[src/rtl/serial_adder_ctrl.sv]
// Bit-serial adder sequencer: one full_adder cell, one bit pair per clock, LSB first.
// Trades WIDTH+2 cycles of latency per operation for a single-bit datapath.

module full_adder (
    input  logic A,
    input  logic B,
    input  logic Cin,
    output logic Sum,
    output logic Cout
);
    assign Sum  = A ^ B ^ Cin;
    assign Cout = (A & B) | (Cin & (A ^ B));
endmodule

module serial_adder_ctrl #(
    parameter int WIDTH = 8
) (
    input  logic             clk,
    input  logic             rst_n,
    input  logic             start,
    input  logic [WIDTH-1:0] a,
    input  logic [WIDTH-1:0] b,
    input  logic             cin,
    output logic             busy,
    output logic             done,
    output logic [WIDTH-1:0] sum,
    output logic             cout
);
    localparam int CNT_W = $clog2(WIDTH);

    typedef enum logic [1:0] {
        IDLE,
        RUN,
        DONE
    } state_t;

    state_t             state_reg;
    logic [WIDTH-1:0]   a_sh_reg;
    logic [WIDTH-1:0]   b_sh_reg;
    logic [WIDTH-1:0]   res_sh_reg;
    logic               carry_reg;
    logic [CNT_W-1:0]   cnt_reg;
    logic [WIDTH-1:0]   sum_reg;
    logic               cout_reg;

    logic               fa_sum;
    logic               fa_cout;
    logic [WIDTH-1:0]   res_next;
    logic               unused_res_lsb;

    full_adder u_fa (
        .A    (a_sh_reg[0]),
        .B    (b_sh_reg[0]),
        .Cin  (carry_reg),
        .Sum  (fa_sum),
        .Cout (fa_cout)
    );

    // New bit enters at the MSB so after WIDTH shifts bit 0 of the result sits at bit 0.
    assign res_next       = {fa_sum, res_sh_reg[WIDTH-1:1]};
    assign unused_res_lsb = res_sh_reg[0];

    always_ff @(posedge clk or negedge rst_n) begin
        if (!rst_n) begin
            state_reg  <= IDLE;
            a_sh_reg   <= '0;
            b_sh_reg   <= '0;
            res_sh_reg <= '0;
            carry_reg  <= 1'b0;
            cnt_reg    <= '0;
            sum_reg    <= '0;
            cout_reg   <= 1'b0;
        end else begin
            case (state_reg)
                IDLE: begin
                    if (start) begin
                        a_sh_reg  <= a;
                        b_sh_reg  <= b;
                        carry_reg <= cin;
                        cnt_reg   <= '0;
                        state_reg <= RUN;
                    end
                end
                RUN: begin
                    a_sh_reg   <= {1'b0, a_sh_reg[WIDTH-1:1]};
                    b_sh_reg   <= {1'b0, b_sh_reg[WIDTH-1:1]};
                    res_sh_reg <= res_next;
                    carry_reg  <= fa_cout;
                    cnt_reg    <= cnt_reg + 1'b1;
                    if (cnt_reg == CNT_W'(WIDTH - 1)) begin
                        sum_reg   <= res_next;
                        cout_reg  <= fa_cout;
                        state_reg <= DONE;
                    end
                end
                DONE: begin
                    state_reg <= IDLE;
                end
                default: begin
                    state_reg <= IDLE;
                end
            endcase
        end
    end

    assign busy = (state_reg == RUN);
    assign done = (state_reg == DONE);
    assign sum  = sum_reg;
    assign cout = cout_reg;

endmodule

[config.mk]
export PLATFORM = asap7
export DESIGN_NAME = serial_adder_ctrl
export DESIGN_NICKNAME = d
export VERILOG_FILES = /design/src/rtl/serial_adder_ctrl.sv
export SDC_FILE = /design/constraint.sdc
export NUM_CORES = 1
export LEC_CHECK = 0
export BUFFER_PORTS_ARGS = -buffer_cell BUFx2_ASAP7_75t_R
export CORE_ASPECT_RATIO = 0.6
export CORE_MARGIN = 0.5
export CORE_UTILIZATION = 40
export CORNER = TC
export CTS_CLUSTER_SIZE = 10
export DETAILED_ROUTE_END_ITERATION = 12
export SETUP_SLACK_MARGIN = 40.0
export SKIP_LAST_GASP = 1
export SLEW_MARGIN = 20
export SYNTH_ARGS = -nofsm -noshare
export SYNTH_HDL_FRONTEND = slang
export SYNTH_SLANG_ARGS = --single-unit
[constraint.sdc]
# times in ps, capacitances in fF
create_clock -name clk -period 410 [get_ports clk]
set_input_delay 41 -clock clk [delete_from_list [all_inputs] [get_ports clk]]
set_output_delay 41 -clock clk [all_outputs]
set_load 5 [all_outputs]
==> summary.md, run 1 <==
| Metric | Value |
|---|---|
| Status | complete, no violations |
| Post-synth design cell area | around 28 um2 |
| Final Power | 582 uW |
| Share of flip-flops with an asynchronous set or reset | 1.00 |
| Input/output buffers | 30 |
| Fmax | 2960 MHz |
| Root Buffer | BUFx4_ASAP7_75t_R |
| Area added between synthesis and finish | 15.8% |
| Max-cap viol count | 0 |
| Starting DRT DRC Count | 39 |
| Effective utilization at floorplan | 0.418 |
| Min-delay worst type | input pin to register |
| Routing usage on M4 | 0.0295 |
| RSZ-0062 raised after global routing | no |
| Portion of the post-synthesis area used by sequential elements | 0.519 |
| Worst hold margin | ~5.5 ps |
| M3 layer usage reported by global route | 0.108 |
| Total negative slack | 0 ps |
| CP startpoint kind | register |
| Routed Antenna Nets | 0 |
| Final HPWL from detailed placement | 304 um |
| Count of distinct cell types in the synthesized netlist | 24 |
| Detailed-route wire length | roughly 460 um |
| Detail Route M3 WL | 194 um |
| M2 track demand over resource | 0.186 |
| Clock latency on the worst-skew pair | 54 ps |
| Mean instance size in the synthesized netlist | 0.153 um2 |
| Share of layout cells above drive strength 1 | 0.287 |
| TritonCTS Buffers | 5 |
| Final Hold Vio Count | 0 |
| Nature of the critical path endpoint | output port |
| Number of sinks driven by the clock tree | 38 |
| DR vias | 1832 |
| Synth Flop Type | DFFASRHQNx1_ASAP7_75t_R |
| Busiest layer in global routing | M2 |
| Total number of H-tree levels | 2 |
| Placer's final routability congestion estimate | 0.490 |
| VDD IR-drop max | roughly 7900 uV |
| M4 Routed Length | 43 um |
| Required time of the critical path | ~370 ps |
| Maximum count of clock buffers along a single path | 2 |
| Number of flip-flops and latches in the synthesized netlist | 38 |
| Gates resized, CTS repair | 0 |
| PnR worst setup slack | ~70 ps |
| Length of routed wiring on M2 | ~210 um |
| Largest net degree at the start of global routing | 39 |
| Number of antenna repair diodes | 0 |
| Worst-Margin Slew | a little under 200 ps |
| Floorplan die width | 11.8 um |
| Global route overflow | 0 |
| CTS tree | done |
| Basic-gate share of the synthesized area counting and, or, nand and nor cells | 0.125 |
| Max-Slew Margin vs Limit | 0.378 |
| CTS Hold Buffers Added | 0 |
| Leakage Power | 18.9 nW |
| Final period demand of the worst path | 338 ps |
| Number of cells after detailed placement | 283 |
| Combinational family with the most area after synthesis | compound AO/OA/AOI/OAI gates |
| Total Die Area | a little under 90 um2 |
| Pre-Repair DR Iteration Count | 3 |
| Filler Cells Inserted | 393 |
| Overall Global Routing Usage | 0.0677 |
| Total count of max-transition violations in the final report | 0 |
| Post CTS Setup Buffer Count | 0 |
| Number of standard cells in the layout, taps in and fillers out | 290 |
| Worst slack, placed | 129 ps |
| Number of rows in the core area | 23 |
| Area of the multi-input gates | 10.2 um2 |
| CP Data Arrival Time | 297 ps |
| Post-synthesis adder-cell area fraction | 0.00735 |
| Syn Inst Count | 181 |
| Floorplan die height | 7.45 um |
| Largest fanout of any net on the critical path | 17 |
| Cell types occupying the most area after synthesis | DFFASRHQNx1_ASAP7_75t_R (52%), AOI21x1_ASAP7_75t_R (9.7%), OA211x2_ASAP7_75t_R (6.3%), INVx1_ASAP7_75t_R (4.7%), OR3x1_ASAP7_75t_R (4.7%) |
| Wire length of the first global-routing pass | 749 um |
| Clock transition at path regs | 22 ps |
| Remaining routing DRC violations | 0 |
| WS Path Type | register to output port |
| Portion of synthesized cell area occupied by the leading cell type | 0.519 |
| NumNets Final | 265 |
| Via count of the first global-routing pass | 1600 |
| Boundary pin count | 31 |
| Fraction of the mapped netlist area in compound gates | 0.236 |
| Setup skew after layout | 3.30 ps |
| DR WL/cell | 1.57 um |
| Avg Vias per Cell | 6.32 |
| Register Area | 14.4 um2 |
| Fraction of synthesized cell area in xor and xnor cells | 0 |
| Synth Warn # | 1 |
| Top cells by instance count after synthesis | DFFASRHQNx1_ASAP7_75t_R (38), INVx1_ASAP7_75t_R (30), AOI21x1_ASAP7_75t_R (23) |
| Period utilization | 0.824 |
| Area of the core | 66.4 um2 |
| Most area-hungry cell type in the Yosys netlist | DFFASRHQNx1_ASAP7_75t_R |
| Power density relative to cell area | around 18000 nW/um2 |
| Count of endpoints failing setup in the final report | 0 |
| Dominant cell by count in the synthesized netlist | DFFASRHQNx1_ASAP7_75t_R |
==> logic make-up (layout without fill, tap and decap cells) <==
logic type / count (synthesis) / count (layout)
other: 1 / 38
AOI/OAI and AO/OA: 58 / 58
and+or+nand+nor: 38 / 38
buffers and inverters: 45 / 71
DFF: 38 / 38
adders and majority gates: 1 / 1
==> per-stage QoR <==
step | instance area, um2 | util
final | 32.2 | 0.484
after global routing | 32.2 | 0.484
after CTS | 32.2 | 0.484
after detailed placement | 31.5 | 0.475
after global placement | 31.5 | 0.475
after floorplan | 29.4 | -
==> cells in the final DEF, fill, tap and decap left out, types with 2 or more instances in the layout <==
cell | synthesis | layout
DFFASRHQNx1_ASAP7_75t_R | 38 | 38
OA211x2_ASAP7_75t_R | 15 | 15
INVx1_ASAP7_75t_R | 30 | 30
OAI21x1_ASAP7_75t_R | 4 | 4
AO21x1_ASAP7_75t_R | 2 | 2
NAND2x1_ASAP7_75t_R | 10 | 10
AOI21x1_ASAP7_75t_R | 23 | 23
BUFx4_ASAP7_75t_R | 0 | 5
AND3x1_ASAP7_75t_R | 9 | 9
OA21x2_ASAP7_75t_R | 12 | 12
AO22x1_ASAP7_75t_R | 2 | 2
TIEHIx1_ASAP7_75t_R | 1 | 38
BUFx2_ASAP7_75t_R | 5 | 32
OR3x1_ASAP7_75t_R | 15 | 15
==> power breakdown <==
| part | internal (mW) | switching, mW | leakage (nW) |
|---|---|---|---|
| combinational | 0.135 | 0.154 | 11.3 |
| clock | 0.0269 | 0.0331 | 0.733 |
| sequential | 0.188 | 0.0452 | 6.84 |
==> worst paths after layout <==
| check | startpoint | endpoint | slack (ps) | cells after the start |
|---|---|---|---|---|
| min | b[7] | b_sh_reg[7] | 6 | 2 |
| max reg2reg | state_reg[1] | cnt_reg[1] | 125 | 3 |
| min in group asynchronous | rst_n | sum[6] | 14 | 1 |
| max in group asynchronous | rst_n | a_sh_reg[7] | 360 | 1 |
| min reg2reg | a_sh_reg[5] | a_sh_reg[5] | 57 | 1 |
| max | state_reg[1] | busy | 72 | 3 |
==> area by class of cell <==
class | instances | share of cell area
tie cells | 38 | 0.0517
clock buffers | 7 | 0.0204
multi-input cells | 97 | 0.318
repair buffers | 31 | 0.0707
flip-flops and latches | 38 | 0.448
well taps | 46 | 0.0417
inverters | 33 | 0.0494
==> worst max-delay path, stage by stage (launching register included) <==
cell	delay, ps
DFFASRHQNx1_ASAP7_75t_R	107
NAND2x2_ASAP7_75t_R	67
INVx6_ASAP7_75t_R	27
BUFx2_ASAP7_75t_R	36
==> routing by layer <==
metal,part of all wire,vias up
M1,-,683
M2,0.46,1030
M3,0.43,100
M4,0.095,19
M5,0.018,0
M6,0,0
M7,0,-
(Power assumes the default switching activity.)
==> inputs of run 2 (changes only) <==
Settings changed: ABC_AREA set to 1.
Clock period 410 ps to 345 ps, I/O delays scaled along.
==> run 2 against run 1 <==
Power up 24%. Cell area up 16%. Critical path type unchanged. Routed wire length up 8.1%. Setup slack worse by 9.5 ps. Register-to-register slack worse by 47 ps. Worst hold slack worse by 1.4 ps. Global-route usage up 0.34 points. Critical path depth up 1. Final cell count up 21%. Core utilization down 0.14 points. Die area up 13%. Synthesized cell count up 29%.
==> summary.md, run 2 <==
| Metric | Value |
|---|---|
| Worst slack, placed | 73.1 ps (-55.4 ps) |
| VDD IR-drop max | 5590 uV (-29%) |
| Largest fanout of any net on the critical path | 11 (-6) |
| Clock transition at path regs | 22 ps (about the same) |
| Power density relative to cell area | 19400 nW/um2 (+7.1%) |
| Routed Antenna Nets | 0 (unchanged) |
| Worst-Margin Slew | 177 ps (-22.4 ps) |
| Share of layout cells above drive strength 1 | 0.166 (-0.121) |
| Detailed-route wire length | 492 um (+8.1%) |
| Placer's final routability congestion estimate | 0.490 (about the same) |
| CTS tree | done |
| Max layer used | M5 |
| Largest net degree at the start of global routing | 42 (+7.7%) |
| Length of routed wiring on M2 | 224 um (+7.2%) |
| Nature of the critical path endpoint | output port |
| RSZ-0062 raised after global routing | no |
| PnR worst setup slack | 62.6 ps (-9.46 ps) |
| Detail Route M3 WL | 221 um (+14%) |
| Boundary pin count | 31 (unchanged) |
| Synth Warn # | 1 (unchanged) |
| Total negative slack | 0 ps (unchanged) |
| Portion of synthesized cell area occupied by the leading cell type | 0.453 (-0.0656) |
| WS Path Type | register to output port |
| Period utilization | 0.819 |
| Setup skew after layout | 3.16 ps (-0.138 ps) |
| NumNets Final | 321 (+21%) |
| Mean instance size in the synthesized netlist | 0.136 um2 (-11%) |
| Max-cap viol count | 0 (unchanged) |
| Top cells by instance count after synthesis | INVx1_ASAP7_75t_R (55), OAI21x1_ASAP7_75t_R (42), DFFASRHQNx1_ASAP7_75t_R (38) |
| Area of the core | 77.3 um2 (+16%) |
| Post-synth design cell area | 31.8 um2 (+14%) |
| Total number of H-tree levels | 2 (unchanged) |
| Most area-hungry cell type in the Yosys netlist | DFFASRHQNx1_ASAP7_75t_R |
| Overall Global Routing Usage | 0.0711 (+0.00341) |
| Number of flip-flops and latches in the synthesized netlist | 38 (unchanged) |
| Final period demand of the worst path | 282 ps |
| Post CTS Setup Buffer Count | 0 (unchanged) |
| Min-delay worst type | input pin to asynchronous set/reset pin |
| CP startpoint kind | register |
| Kind of cell with the highest combined delay on the critical path | buffers and inverters |
| Wire length of the first global-routing pass | 848 um (+13%) |
| Leakage Power | 22.4 nW (+18%) |
| Floorplan die height | 7.91 um (+6.1%) |
| Max-Slew Margin vs Limit | 0.448 (+0.0701) |
| Pre-Repair DR Iteration Count | 2 (-1) |
| Final Hold Vio Count | 0 (unchanged) |
| Dominant cell by count in the synthesized netlist | INVx1_ASAP7_75t_R |
| Global route overflow | 0 (unchanged) |
| Share of flip-flops with an asynchronous set or reset | 1.00 (unchanged) |
| Floorplan die width | 12.5 um (+6.4%) |
| Required time of the critical path | 311 ps (-58 ps) |
| TritonCTS Buffers | 5 (unchanged) |
| Crit path buf inv count | 3 (+1) |
| Via count of the first global-routing pass | 1899 (+19%) |
| Final HPWL from detailed placement | 344 um (+13%) |
| Syn Inst Count | 234 (+29%) |
| Cell types occupying the most area after synthesis | DFFASRHQNx1_ASAP7_75t_R (45%), OAI21x1_ASAP7_75t_R (15%), INVx1_ASAP7_75t_R (7.6%), NOR2x1_ASAP7_75t_R (7.2%), AOI21x1_ASAP7_75t_R (5.9%) |
| Root Buffer | BUFx4_ASAP7_75t_R |
| Filler Cells Inserted | 435 (+11%) |
| Area added between synthesis and finish | 17.4% |
| Remaining routing DRC violations | 0 (unchanged) |
| Total count of max-transition violations in the final report | 0 (unchanged) |
| Number of antenna repair diodes | 0 (unchanged) |
| Clock latency on the worst-skew pair | 56 ps (about the same) |
| Portion of the post-synthesis area used by sequential elements | 0.453 (-0.0656) |
| Avg Vias per Cell | 5.69 (-9.9%) |
| Commonest non-fill, non-tap cells in the layout | INVx1_ASAP7_75t_R (55), OAI21x1_ASAP7_75t_R (42), DFFASRHQNx1_ASAP7_75t_R (38), TIEHIx1_ASAP7_75t_R (38), BUFx2_ASAP7_75t_R (33) |
| Maximum count of clock buffers along a single path | 2 (unchanged) |
| Count of endpoints failing setup in the final report | 0 (unchanged) |
| Worst path most repeated cell | INVx2_ASAP7_75t_R |
| Gates resized, CTS repair | 0 (unchanged) |
| Fmax | 3540 MHz |
| Cells along the critical path | INVx2 -> NAND2x2 -> INVx2 -> BUFx2 |
| Count of distinct cell types in the synthesized netlist | 21 (-13%) |
| Leading cell type in the layout, fill and taps excluded | INVx1_ASAP7_75t_R |
| Number of rows in the core area | 25 (+8.7%) |
| Starting DRT DRC Count | 30 (-23%) |
| Maximum cell stage delay along the critical path | 74 ps (-33 ps) |
| Total Die Area | 98.9 um2 (+13%) |
| CP Data Arrival Time | 248 ps (-49 ps) |
| M4 Routed Length | 30 um (-30%) |
| Number of sinks driven by the clock tree | 38 (unchanged) |
| Synth Flop Type | DFFASRHQNx1_ASAP7_75t_R |
| Slowest CP cell | DFFASRHQNx1_ASAP7_75t_R |
| Effective utilization at floorplan | 0.412 (-0.00681) |
| Status | complete, no violations |
| DR vias | 1997 (+9.0%) |
| Input/output buffers | 30 (unchanged) |
| DR WL/cell | 1.40 um (-11%) |
## run 2: power breakdown
part           internal, mW  switching, mW  leakage (nW)
Clock                0.0508         0.0434          1.21
Combinational         0.128          0.261          14.6
Sequential            0.211         0.0292          6.58
Total                 0.389          0.333          22.4
## run 2: cells by family after synthesis
| logic type | after synthesis | share of synthesized area |
|---|---|---|
| buffers and inverters | 72 | 0.121 |
| AOI/OAI and AO/OA | 67 | 0.240 |
| DFF | 38 | 0.453 |
| and+or+nand+nor | 54 | 0.173 |
| adders and majority gates | 1 | 0.00642 |
| other | 1 | 0.00138 |
| xor gates and xnor gates | 1 | 0.00504 |
## run 2: area by class of cell
class,instances,area [um2],area share
tie,38,1.66,0.0445
sequential,38,14.4,0.386
clock buffer,8,0.962,0.0258
inverter,58,2.60,0.0695
tap,50,1.46,0.0391
multi-input combinational,123,13.5,0.362
timing repair buffer,36,2.74,0.0734
## run 2: worst paths after layout
check	slack, ps	start	endpoint	cells past startpoint
worst max-delay path	63	state_reg[0]	busy	4
worst min-delay path	4	rst_n	a_sh_reg[5]	1
worst max register to register	77	state_reg[1]	carry_reg	5
worst min register to register	65	cout	cout	3
max in group asynchronous	300	rst_n	sum[0]	1
min in group clk	8	b[3]	b_sh_reg[3]	5
## run 2: through the flow
stage / hold WS, ps / power, mW / area, um2 / utilization / instances
after detailed placement: 56.9 / 0.635 / 36.2 / 0.469 / 341
after global placement: 56.8 / 0.632 / 36.2 / 0.469 / 341
after global routing: 7.74 / 0.755 / 37.3 / 0.483 / 351
after floorplan: 13.3 / 0.602 / 33.4 / - / 271
after CTS: 6.26 / 0.729 / 37.3 / 0.483 / 351
final: 4.18 / 0.723 / 37.3 / 0.483 / 351
## run 2: repair_timing
item / 4_1_cts / 5_1_grt
hold buffers: 2 / 0
endpoints found under the setup margin: 0 / 0
endpoints found under the hold margin: 2 / 0
## run 2: layer usage
metal / vias to the layer above / global-route usage
M1: 799 / -
M2: 1102 / 0.178
M3: 67 / 0.125
M4: 29 / 0.0269
M5: 0 / 0.0192
M6: 0 / 0
M7: - / 0
==> inputs of run 3 (changes only) <==
Clock period 345 ps to 280 ps, I/O delays scaled along.
==> run 3 against run 2 <==
The flow now finishes with violations (negative hold slack). Critical path depth up 2. Power up 29%. Worst hold slack worse by 8.7 ps. Clock power up 26%. Setup slack worse by 13 ps. Die area unchanged.
==> summary.md, run 3 (synthesis results as in run 2) <==
| Metric | Value |
|---|---|
| Status | finished, violations left |
| Violated checks | negative hold slack |
| Total Die Area | 98.9 um2 (unchanged) |
| CTS tree | done |
| Largest fanout of any net on the critical path | 20 (+9) |
| Switching part of the total | 0.453 (-0.00792) |
| Final period demand of the worst path | around 230 ps |
| Cells along the critical path | BUFx3 -> INVx3 -> AOI21x1 -> BUFx4f -> NOR2x1 -> AOI21x1 |
| Length of routed wiring on M2 | 229 um (+2.2%) |
| DR WL/cell | 1.36 um (-2.9%) |
| Combinational share of power | 0.561 (+0.023) |
| VDD IR-drop max | 5660 uV (+1.2%) |
| Overall Global Routing Usage | 0.0704 (-0.000632) |
| Floorplan die height | 7.91 um (unchanged) |
| Fmax | 4330 MHz |
| Wire length of the first global-routing pass | 859 um (+1.3%) |
| Floorplan die width | 12.5 um (unchanged) |
| Max-Slew Margin vs Limit | 0.449 (+0.000519) |
| Pre-Repair DR Iteration Count | 2 (unchanged) |
| Global route overflow | 0 (unchanged) |
| Source of the worst register-to-register timing path | state_reg[1] |
| Internal Power | 510 uW (+31%) |
| NumNets Final | 333 (+3.7%) |
| CP Data Arrival Time | 269 ps (+21 ps) |
| Slowest CP cell | DFFASRHQNx1_ASAP7_75t_R |
| Final Hold Vio Count | 5 (+5) |
| Boundary pin count | 31 (unchanged) |
| Setup skew after layout | 3.87 ps (+0.710 ps) |
| DR vias | 2045 (+2.4%) |
| Worst hold margin | -4.54 ps (-8.72 ps) |
| Final Power | 933 uW (+29%) |
| Final HPWL from detailed placement | 345 um (+0.35%) |
| Required time of the critical path | 318 ps (+8 ps) |
| Effective utilization at floorplan | 0.412 (unchanged) |
| Leakage Power | 24.2 nW (+8.4%) |
| Number of sinks driven by the clock tree | 38 (unchanged) |
| Routed Antenna Nets | 0 (unchanged) |
| Maximum count of clock buffers along a single path | 2 (unchanged) |
| Root Buffer | BUFx4_ASAP7_75t_R |
| Largest net degree at the start of global routing | 42 (unchanged) |
| Placer's final routability congestion estimate | 0.496 (+1.3%) |
| R2R cell count | 6 (+1) |
| Power density relative to cell area | 24200 nW/um2 (+25%) |
| Area of the core | 77.3 um2 (unchanged) |
| Area added between synthesis and finish | 21.2% |
| Min-delay worst type | input pin to asynchronous set/reset pin |
| Clock transition at path regs | 25 ps (+3 ps) |
| Maximum cell stage delay along the critical path | 71 ps (-3 ps) |
| Total negative slack | 0 ps (unchanged) |
| Relative contribution of the clock network to total power | 0.127 (-0.003) |
| M4 Routed Length | 21 um (-30%) |
| Total number of H-tree levels | 2 (unchanged) |
| Worst-Margin Slew | 176 ps (-0.166 ps) |
| Detailed-route wire length | 494 um (+0.41%) |
| Switching power of the nets | 423 uW (+27%) |
| Commonest non-fill, non-tap cells in the layout | INVx1_ASAP7_75t_R (55), OAI21x1_ASAP7_75t_R (42), DFFASRHQNx1_ASAP7_75t_R (38), TIEHIx1_ASAP7_75t_R (38), BUFx2_ASAP7_75t_R (31) |
| CP startpoint kind | register |
| Remaining routing DRC violations | 0 (unchanged) |
| Input/output buffers | 30 (unchanged) |
| Via count of the first global-routing pass | 1937 (+2.0%) |
| Avg Vias per Cell | 5.63 (-0.98%) |
| Relative contribution of sequential cells to total power | 0.311 (-0.021) |
| Number of rows in the core area | 25 (unchanged) |
| Leading cell type in the layout, fill and taps excluded | INVx1_ASAP7_75t_R |
| Count of endpoints failing setup in the final report | 0 (unchanged) |
| Worst path most repeated cell | AOI21x1_ASAP7_75t_R |
| Starting DRT DRC Count | 40 (+33%) |
| Critical path origin | state_reg[1] |
| WS Path Type | register to register |
| Total count of max-transition violations in the final report | 0 (unchanged) |
| Number of antenna repair diodes | 0 (unchanged) |
| Period utilization | 0.824 |
| Nature of the critical path endpoint | register |
| Share of layout cells above drive strength 1 | 0.201 (+0.0352) |
| RSZ-0062 raised after global routing | no |
| Detail Route M3 WL | 226 um (+2.3%) |
| Clock latency on the worst-skew pair | 56 ps (about the same) |
| TritonCTS Buffers | 5 (unchanged) |
| Max-cap viol count | 0 (unchanged) |
## run 3: cell types whose count changed in the layout (fill, tap and decap cells not counted), sizes merged
| cell | delta |
|---|---|
| INV | +1 |
| BUF | +11 |
## run 3: cell type report
type,count,area [um2]
Tap cell,50,1.46
Fill cell,463,38.7
Sequential cell,38,14.4
Multi-Input combinational cell,123,13.6
Timing Repair Buffer,48,3.83
Tie cell,38,1.66
Clock buffer,7,0.919
Inverter,58,2.64
Clock inverter,1,0.0729
## run 3: timing repair
action / 4_1_cts / 5_1_grt
setup endpoints to repair: 1 / 13
hold buffers: 2 / 0
pin swaps: 0 / 1
setup buffers: 2 / 7
resized for setup: 4 / 3
endpoints found under the hold margin: 2 / 0
## run 3: worst paths after layout
check | end | slack (ps)
setup / recovery | b_sh_reg[2] | 49
hold / removal | b_sh_reg[7] | -5
setup reg to reg | b_sh_reg[2] | 49
hold reg to reg | sum[7] | 66
max in group asynchronous | b_sh_reg[2] | 242
min in group clk | b_sh_reg[4] | 1
## run 3: power groups by stage
stage | registers (mW) | logic, mW | clock network [mW]
after floorplan | 0.289 | 0.453 | 0
after global placement | 0.297 | 0.488 | 0
after detailed placement | 0.297 | 0.490 | 0
after CTS | 0.291 | 0.502 | 0.121
after global routing | 0.294 | 0.555 | 0.125
final | 0.291 | 0.524 | 0.119
## run 3: routing by layer
layer,track usage,vias to the layer above,part of all wire
M7,0,-,0
M5,0.0224,0,0.032
M1,-,823,-
M3,0.126,59,0.46
M6,0,0,0
M4,0.0198,28,0.043
M2,0.177,1135,0.46
## run 3: through the flow
stage               setup WS (ps)  cell area [um2]  instances   util  hold WS [ps]
floorplan                    61.5             33.4        271      -          6.84
detailed placement           44.0             36.5        344  0.472          50.6
global route                 42.3             38.5        363  0.499          1.55
global placement             46.4             36.5        344  0.472          50.0
CTS                          40.6             37.8        356  0.490         0.183
finish                       49.3             38.5        363  0.499         -4.54
## run 3: critical path, delay by kind of cell, from the launching register on
family	cells	cell delay [ps]
AOI/OAI and AO/OA	2	34
and+or+nand+nor	1	22
DFF	1	71
buffers and inverters	3	78
